### config.mk
export PLATFORM = ihp-sg13g2
export DESIGN_NAME = i2s_tx
export DESIGN_NICKNAME = d
export VERILOG_FILES = /design/src/rtl/i2s_pkg.sv /design/src/rtl/i2s_clkgen.sv /design/src/rtl/i2s_tx.sv
export SDC_FILE = /design/constraint.sdc
export NUM_CORES = 1
export LEC_CHECK = 0
export ABC_AREA = 1
export BUFFER_PORTS_ARGS = -buffer_cell sg13g2_buf_2
export CAP_MARGIN = 25
export CORE_MARGIN = 20
export CORE_UTILIZATION = 58
export DETAILED_ROUTE_END_ITERATION = 16
export PLACE_DENSITY_LB_ADDON = 0.08
export SETUP_SLACK_MARGIN = 0.02
export SLEW_MARGIN = 25
export SYNTH_ARGS = -nofsm -noshare
export SYNTH_HDL_FRONTEND = slang
export SYNTH_SLANG_ARGS = --single-unit
export TNS_END_PERCENT = 100
### constraint.sdc
create_clock -name clk -period 1.9 [get_ports clk]
set_clock_uncertainty 0.1 [all_clocks]
set_input_delay 0.19 -clock clk [delete_from_list [all_inputs] [get_ports clk]]
set_output_delay 0.19 -clock clk [all_outputs]
set_load 0.02 [all_outputs]
### src/rtl/i2s_pkg.sv
// Shared constants, the stereo sample type and the slot-to-bit mapping for the I2S
// transmit path. The receiver for the ADC path uses the same package.
package i2s_pkg;

  localparam int SMPL_W   = 24;
  localparam int CNT_W    = 10;
  localparam int MCLK_BIT = 1;
  localparam int SCLK_BIT = 3;
  localparam int LRCK_BIT = 9;
  localparam int SLOT_MSB = 1;
  localparam int SLOT_LSB = 24;
  localparam int SLOT_LO  = 4;
  localparam int SLOT_W   = 5;

  typedef struct packed {
    logic [SMPL_W-1:0] l;
    logic [SMPL_W-1:0] r;
  } stereo_t;

  // Slot 0 is the one-SCLK I2S delay. Slots SLOT_MSB..SLOT_LSB carry MSB..LSB.
  // Every other slot is zero.
  function automatic logic slot_bit(input logic [SMPL_W-1:0] shift,
                                    input logic [SLOT_W-1:0] slot);
    logic b;
    b = 1'b0;
    for (int i = 0; i < SMPL_W; i++) begin
      if (int'(slot) == SLOT_LSB - i) b = shift[i];
    end
    return b;
  endfunction

endpackage

### src/rtl/i2s_clkgen.sv
// Free-running 10-bit frame divider. It produces MCLK, SCLK and LRCK, the frame
// boundary strobes, and the slot and channel of the next cycle. i2s_rx reuses it.
module i2s_clkgen
  import i2s_pkg::*;
(
  input  logic              clk,
  input  logic              rst,
  output logic              mclk_o,
  output logic              sclk_o,
  output logic              lrck_o,
  output logic              boundary_o,
  output logic              boundary_nxt_o,
  output logic              bit_edge_o,
  output logic [SLOT_W-1:0] slot_nxt_o,
  output logic              lr_nxt_o
);

  logic [CNT_W-1:0] cnt_q;
  logic [CNT_W-1:0] cnt_d;

  assign cnt_d = cnt_q + 1'b1;

  // NOTE: sequential state always uses <=, so every flop samples pre-edge values.
  always_ff @(posedge clk) begin
    if (!rst) cnt_q <= '0;
    else      cnt_q <= cnt_d;
  end

  assign mclk_o         = cnt_q[MCLK_BIT];
  assign sclk_o         = cnt_q[SCLK_BIT];
  assign lrck_o         = cnt_q[LRCK_BIT];
  assign boundary_o     = &cnt_q;
  assign boundary_nxt_o = &cnt_d;
  assign bit_edge_o     = &cnt_q[SLOT_LO-1:0];
  assign slot_nxt_o     = cnt_d[SLOT_LO +: SLOT_W];
  assign lr_nxt_o       = cnt_d[LRCK_BIT];

endmodule

### src/rtl/i2s_tx.sv
// Stereo I2S transmitter for the CS4344. On a frame with no new sample it repeats the
// last sample, or sends zeros when I2S_TX_UNDERRUN_MUTE_EN is defined.
module i2s_tx
  import i2s_pkg::*;
(
  input  logic              clk,
  input  logic              rst,
  input  logic [SMPL_W-1:0] din_l,
  input  logic [SMPL_W-1:0] din_r,
  input  logic              din_valid,
  output logic              sample_req,
  output logic              mclk,
  output logic              lrck,
  output logic              sclk,
  output logic              sdout,
  output logic              ovf,
  output logic              unf
);

  logic              boundary;
  logic              boundary_nxt;
  logic              bit_edge;
  logic              lr_nxt;
  logic [SLOT_W-1:0] slot_nxt;

  i2s_clkgen u_clkgen (
    .clk            (clk),
    .rst            (rst),
    .mclk_o         (mclk),
    .sclk_o         (sclk),
    .lrck_o         (lrck),
    .boundary_o     (boundary),
    .boundary_nxt_o (boundary_nxt),
    .bit_edge_o     (bit_edge),
    .slot_nxt_o     (slot_nxt),
    .lr_nxt_o       (lr_nxt)
  );

  stereo_t hold_q, hold_d;
  stereo_t shift_q, shift_d;
  logic    fresh_q, fresh_d;
  logic    ovf_q, ovf_d;
  logic    unf_q, unf_d;
  logic    sdout_q, sdout_d;
  logic    req_q, req_d;

  // NOTE: every signal gets its default first, so no path through this block infers a latch.
  always_comb begin
    hold_d  = hold_q;
    shift_d = shift_q;
    fresh_d = fresh_q;
    ovf_d   = ovf_q;
    unf_d   = unf_q;
    sdout_d = sdout_q;
    req_d   = boundary_nxt;

    if (boundary) begin
      fresh_d = 1'b0;
      if (fresh_q) begin
        shift_d = hold_q;
      end else begin
        unf_d = 1'b1;
`ifdef I2S_TX_UNDERRUN_MUTE_EN
        shift_d = '0;
`else
        shift_d = hold_q;
`endif
      end
    end

    // A strobe on the boundary cycle is placed after the boundary clear, so it stays fresh
    // for the next frame. It does not count as an overrun.
    if (din_valid) begin
      hold_d.l = din_l;
      hold_d.r = din_r;
      fresh_d  = 1'b1;
      if (fresh_q && !boundary) ovf_d = 1'b1;
    end

    if (bit_edge) sdout_d = slot_bit(lr_nxt ? shift_q.r : shift_q.l, slot_nxt);
  end

  always_ff @(posedge clk) begin
    if (!rst) begin
      hold_q  <= '0;
      shift_q <= '0;
      fresh_q <= 1'b0;
      ovf_q   <= 1'b0;
      unf_q   <= 1'b0;
      sdout_q <= 1'b0;
      req_q   <= 1'b0;
    end else begin
      hold_q  <= hold_d;
      shift_q <= shift_d;
      fresh_q <= fresh_d;
      ovf_q   <= ovf_d;
      unf_q   <= unf_d;
      sdout_q <= sdout_d;
      req_q   <= req_d;
    end
  end

  assign sample_req = req_q;
  assign sdout      = sdout_q;
  assign ovf        = ovf_q;
  assign unf        = unf_q;

endmodule
==> results.md, run 1 <==
* Avg WL per Cell at ~20 um
* # Taps at 0
* #FFs+latches synth at approximately 110
* Status: complete, but fails checks
* Min-Delay Path Class: primary input to flip-flop
* Die area at 28,400 sq um
* Worst-Margin Slew at roughly 0.32 ns
* Die height at about 170 um
* Count of input and output buffers at 57
* Crit. Startpoint: u_clkgen.cnt_q[1]
* Clock Tree Buf Depth at 2
* Crit Reg-Reg Startpoint: u_clkgen.cnt_q[1]
* Post-route ant nets at 0
* Syn Std Cell Area at approximately 9600 sq um
* Worst path slowest cell: dfrbpq_1
* Post-layout minimum cycle time at roughly 1.8 ns
* CTS tree: built
* Pleak at between 300 and 400 nW
* Failing checks: max-fanout violations
* Max incr delay on CP at 0.21 ns
* Hold Crit Start: rst
* Overall Global Routing Usage at between 8 and 9%
* Dpl ws at 0.101 ns
* Cell chain of the critical path: nand2_2 -> nor2_2 -> nand4_1 -> nor2_2 -> nand2_2 -> xnor2_1 -> buf_2 -> nor2_1 -> nor2_1 -> nor2_1 -> nand2_2 -> nor2b_2 -> nand2_2 -> nand2_2 -> nand2_2
* Vias in the first global route at around 4.5k
* Most frequent cell on the critical path: nand2_2
* # IOs at 58
* WHS at roughly 0.023 ns
* Num CTS Buffers at 17
* GRT overflow at 0
* DRT iter0 DRCs at between 150 and 200
* Metal4 Wirelength at between 700 and 800 um
* Post-detailed-route DRC marker count at 0
* WP data arrival at between 1.5 and 2 ns
* Area after DPL at between 10,000 and 15,000 sq um
* First-pass GRT wire length at 28.2 mm
* Post-Route WL at around 18 mm
* P per Cell Area at 381 nW/um^2
* Share of cells above drive strength 1 at roughly an eighth
* Core area at 16,000 sq um
* Clock Latency Late Sink at around 0.34 ns
* Startpoint Class: flip-flop
* Maximum VDD drop at approximately 0.0041 V
* Setup WS post-layout at between 0.08 and 0.09 ns
* Final Cycle Share at between 90% and 100%
* Most common cell after layout, fill and taps aside: tiehi
* Top post-synthesis cells by area: dfrbpq_1 (57%), a21oi_1 (9.7%), o21ai_1 (9.2%), inv_1 (5.9%), nor2_1 (3.9%)
* Detail-routed via count per cell at between 5 and 6
* Max Freq at between 500 and 600 MHz
* Synth area leader: dfrbpq_1
* CP Max Fanout at 8
* Syn_area_per_cell at 15.5 sq um
* Leading cell types in the layout, fill and taps excluded: tiehi (111), dfrbpq_1 (109), inv_1 (105)
* Largest net degree at the start of global routing at 17
* Area fraction of the dominant cell type after synthesis at around 57%
* TNS Setup at 0 ns
* Setup violations, final at 0
* Clock Sink Count at between 100 and 150
* CP Capture Type: flip-flop
* YS warnings at 1
* Vias at between 4k and 5k
* Starting Density at between 50% and 60%
* Relative slew margins at around 87%
* Clock-pin slew on the worst setup and hold paths at 0.04 ns
* Clk root buf: buf_4
* CP top delay family: simple AND/OR/NAND/NOR gates
* Antenna violations before repair at 0
* Ant. Diodes at 0
* Setup CP Type: flip-flop to flip-flop
* CP Buf/Inv Count at 1
* Die Width at approximately 170 um
* Metal2 Wirelength at between 9 and 10 mm
* Num rows at 33
* Design Area, Final at about 12,000 sq um
* Seq/Total Area, Yosys at between 50% and 60%
* Max-fanout violation count at 1
* Req. time, crit path at between 2 and 2.5 ns
* DR top layer: Metal5
* Fin. Hold Viols at 0
* Cells after synthesis at just over 600
* Metal3 WL post-DR at 7.09 mm
* Area Growth Syn to Fin at 28.0%
* Layout Nets at approximately 930
* Final slew viol count at 0
* Max-cap violations at 0
* Drt first pass iters at 4
* Htree depth at 4
* Power, Total at roughly 4.7 mW
* Distinct cells, synth at 26
* Hpwl dp at between 10 and 15 mm
* Routability cong. at ~0.51
-- synth_stat cells (all sizes together) --
library cell / number
nor2b: 4
nand4: 3
a22oi: 4
nand2: 50
xnor2: 1
a21oi: 102
dfrbpq: 111
and2: 1
tiehi: 1
inv: 104
buf: 39
nor4: 1
nor3: 5
nand3: 25
o21ai: 97
nand2b: 8
nand3b: 1
nor2: 60
-- registers in the layout, indices dropped and copies added, names as in the netlist --
signal and flops:
ovf 1, sdout 1, u_clkgen.cnt_q 10, hold_q 48
fresh_q 1, unf 1, sample_req 1, shift_q 48
-- where the power goes --
part | internal [mW] | switching, mW | total [mW]
Clock | 0.637 | 0.522 | 1.16
Combinational | 0.122 | 0.129 | 0.251
Sequential | 3.24 | 0.0266 | 3.26
Total | 4.00 | 0.678 | 4.67
-- metal layers --
metal | vias to the layer above | global-route usage (%)
Metal1 | 2506 | -
Metal2 | 2066 | 23.5
Metal3 | 136 | 12.0
Metal4 | 2 | 0
Metal5 | - | 0
-- stage by stage --
stage | util, % | std cells
final | 76.7 | 880
after global routing | 76.7 | 880
after CTS | 76.0 | 867
after detailed placement | 68.4 | 799
after global placement | 68.4 | 799
after floorplan | - | 727
-- area by class of cell --
class	instances	area, sq um
clock inverters	1	5.44
tie cells	111	806
flip-flops and latches	111	5440
clock buffers	17	392
inverters	104	566
multi-input cells	362	3220
fillers	706	3720
repair buffers	174	1840
-- worst paths after layout --
path                                          end  slack (ns)  cells past startpoint
worst max-delay path                        sdout        0.08                     15
worst min-delay path            u_clkgen.cnt_q[4]        0.02                      3
worst max register to register              sdout        0.08                     15
worst min register to register        shift_q[34]        0.19                      2
-- worst register-to-register path, stage by stage, from the launching register on --
cell,delay [ns]
dfrbpq_1,0.21
nand2_2,0.08
nor2_2,0.11
nand4_1,0.19
nor2_2,0.12
nand2_2,0.08
xnor2_1,0.16
buf_2,0.15
nor2_1,0.10
nor2_1,0.06
nor2_1,0.10
nand2_2,0.07
nor2b_2,0.06
nand2_2,0.05
nand2_2,0.04
nand2_2,0.03
-- cells by family after synthesis --
group                     synth area share, %
AOI/OAI and AO/OA                        19.3
and+or+nand+nor                          14.1
DFF                                      56.7
other                                  0.0757
buffers and inverters                    9.62
xor gates and xnor gates                0.151
-- timing repair --
item                                   in CTS  in global routing
gates resized for setup                     0                  4
endpoints found under the hold margin      48                  0
setup buffers                               0                 13
setup endpoints to repair                   0                 14
hold buffers                               50                  0
Power figures use the tool's default switching activity.
==> run 2: changes to the inputs <==
--- a/config.mk
+++ b/config.mk
@@ -8,7 +8,6 @@
 export ABC_AREA = 1
 export BUFFER_PORTS_ARGS = -buffer_cell sg13g2_buf_2
 export CAP_MARGIN = 25
-export CORE_MARGIN = 20
 export CORE_UTILIZATION = 58
 export DETAILED_ROUTE_END_ITERATION = 16
 export PLACE_DENSITY_LB_ADDON = 0.08
@@ -16,5 +15,6 @@
 export SLEW_MARGIN = 25
 export SYNTH_ARGS = -nofsm -noshare
 export SYNTH_HDL_FRONTEND = slang
+export SYNTH_HIERARCHICAL = 1
 export SYNTH_SLANG_ARGS = --single-unit
 export TNS_END_PERCENT = 100
==> run 2 against run 1 <==
  * The flow finishes with violations (max-fanout violations, negative setup slack)
  * Final cell count rose by 1.3%
  * Power rose by 0.24%
  * Fmax fell by 7.2%
  * Core utilization rose by 0.80 points
  * Critical path type unchanged
  * Largest power group unchanged
==> results.md, run 2 <==
* Status: complete, but fails checks
* Failing checks: max-fanout violations, negative setup slack
* Synth area leader: dfrbpq_1
* Num rows at 33
* Syn_area_per_cell at roughly 16 sq um
* Power, Total at around 4.7 mW
* Share of cells above drive strength 1 at 15.4%
* Die height at about 160 um
* GRT overflow at 0
* WP data arrival at 2.06 ns
* #FFs+latches synth at about 110
* Layout Nets at about 940
* Seq. cell area at approximately 5400 sq um
* Req. time, crit path at roughly 2.0 ns
* Placed instance count at 800
* Maximum VDD drop at between 0.006 and 0.007 V
* Max-cap violations at 0
* # Taps at 0
* Final slew viol count at 0
* DRT iter0 DRCs at 234
* Synth Flop Type: dfrbpq_1
* Area Growth Syn to Fin at 28.1%
* Routability cong. at 0.497
* Syn Std Cell Area at roughly 10000 sq um
* Clock share of power at ~25%
* Core area at roughly 16,000 sq um
* Final Non-Filler Cells at around 890
* Most common cell after layout, fill and taps aside: tiehi
* CP Capture Type: flip-flop
* # IOs at 58
* First-pass GRT wire length at 28.2 mm
* Max Freq at 510 MHz
* Sw Pwr at 0.684 mW
* Die area at ~27,000 sq um
* Antenna violations before repair at 0
* Pleak at between 300 and 400 nW
* Most common cell in the netlist: dfrbpq_1
* Post-detailed-route DRC marker count at 0
* Drt first pass iters at 6
* Top Registers: hold_q (48), shift_q (48), u_clkgen/cnt_q (10)
* Logic pwr share at 5.7%
* Relative slew margins at roughly nine tenths
* Seq/Total Area, Yosys at between 50% and 60%
* Starting Density at 60.5%
* Startpoint Class: flip-flop
* Count of input and output buffers at 57
* TNS Setup at -0.0607 ns
* Setup violations, final at 1
* Sequential power share at roughly 69%
* Detail-routed via count per cell at 5.19
* Clock-pin slew on the worst setup and hold paths at ~0.04 ns
* Die Width at 165 um
* Min-Delay Path Class: primary input to flip-flop
* Hpwl dp at 13.3 mm
* Final Cycle Share at 103%
* Vias at approximately 4.6k
* Clk root buf: buf_4
* WHS at 0.0366 ns
* Fin. Hold Viols at 0
* Area fraction of the dominant cell type after synthesis at a little under three fifths
* YS warnings at 4
* Post-Route WL at between 15 and 20 mm
* Worst-Margin Slew at 0.233 ns
* Post-layout minimum cycle time at 1.96 ns
* Int Pwr at roughly 4 mW
* Vias in the first global route at about 4.7k
* Top post-synthesis cells by area: dfrbpq_1 (56%), a21oi_1 (9.2%), o21ai_1 (9.2%), inv_1 (4.5%), nand2_1 (4.4%)
* Max-fanout violation count at 1
* CP Max Fanout at 4
* Avg WL per Cell at approximately 20 um
* P per Cell Area at between 300 and 400 nW/um^2
* Clock Tree Buf Depth at 2
* Multi-input gate area at around 3300 sq um
* Htree depth at 4
* Setup WS post-layout at -0.0607 ns
* Clock Latency Late Sink at 0.34 ns
* Clock Sink Count at between 100 and 150
* Overall Global Routing Usage at under 10%
* Commonest cells post-synth: dfrbpq_1 (111), a21oi_1 (99), o21ai_1 (99)
* Setup CP Type: flip-flop to flip-flop
* Ant. Diodes at 0
* Distinct cells, synth at 28
* # fillers at 685
* Leading cell types in the layout, fill and taps excluded: tiehi (111), dfrbpq_1 (107), o21ai_1 (99), a21oi_1 (99), inv_1 (79)
* Cells after synthesis at 612
* Largest net degree at the start of global routing at 17
* Sw frac at 14.6%
* Num CTS Buffers at 17
* CTS tree: built
* Post-route ant nets at 0
[run 2: layout make-up]
cell class              count  area share, %
flip-flops and latches    111           43.6
clock inverters             1         0.0436
multi-input cells         372           26.6
clock buffers              17           3.14
repair buffers            193           15.9
tie cells                 111           6.45
inverters                  86           4.20
[run 2: path summary, 6_finish.rpt]
| path | start | end | slack (ns) | cells past startpoint |
|---|---|---|---|---|
| worst min-delay path | din_l[12] | hold_q[36] | 0.04 | 3 |
| worst max-delay path | u_clkgen/cnt_q[0] | u_clkgen/cnt_q[1] | -0.06 | 21 |
| worst max register to register | u_clkgen/cnt_q[0] | u_clkgen/cnt_q[1] | -0.06 | 21 |
| worst min register to register | u_clkgen/cnt_q[0] | u_clkgen/cnt_q[0] | 0.19 | 1 |
[run 2: per-stage QoR]
step	util, %	setup WS (ns)	instance area, sq um
final	77.5	-0.0607	12500
after global routing	77.5	-0.184	12500
after CTS	76.2	0.0438	12300
after detailed placement	68.8	0.00251	11100
after global placement	68.8	0.131	11100
after floorplan	-	0.184	10500
[run 2: per-layer routing]
metal	vias to the layer above	wire, um	global-route usage [%]
Metal1	2516	-	-
Metal2	2022	10900	23.9
Metal3	83	6850	13.1
Metal4	0	475	0
Metal5	-	0	0
[run 2: logic make-up after synthesis]
kind of cell | after synthesis | synth area share (%)
XOR/XNOR | 3 | 0.447
other | 2 | 0.149
flip-flops | 111 | 55.8
AO/OA/AOI/OAI | 199 | 18.6
AND/OR/NAND/NOR | 170 | 15.0
buffers and inverters | 127 | 9.98
[run 2: timing repair]
item	4_1_cts	5_1_grt
pin swaps	0	11
setup endpoints to repair	1	2
resized for setup	0	15
hold endpoints to repair	48	0
setup buffers	1	24
hold buffers	48	0
[run 2: worst max-delay path, stage by stage (launching register included)]
cell	delay [ns]
dfrbpq_2	0.21
buf_1	0.07
buf_1	0.06
buf_1	0.07
buf_1	0.07
buf_1	0.07
buf_1	0.07
buf_1	0.08
buf_1	0.07
buf_1	0.06
buf_1	0.07
buf_1	0.07
buf_1	0.07
buf_1	0.08
buf_1	0.08
buf_1	0.08
buf_1	0.08
buf_1	0.07
buf_1	0.07
buf_1	0.07
nor2_1	0.05
nor3_1	0.11
[run 2: power groups by stage]
| stage | clock (mW) | sequential [mW] | combinational (mW) |
|---|---|---|---|
| after global routing | 1.26 | 3.25 | 0.300 |
| after global placement | 0 | 3.28 | 0.177 |
| final | 1.16 | 3.25 | 0.269 |
| after detailed placement | 0 | 3.29 | 0.184 |
| after floorplan | 0 | 3.28 | 0.110 |
| after CTS | 1.19 | 3.25 | 0.245 |
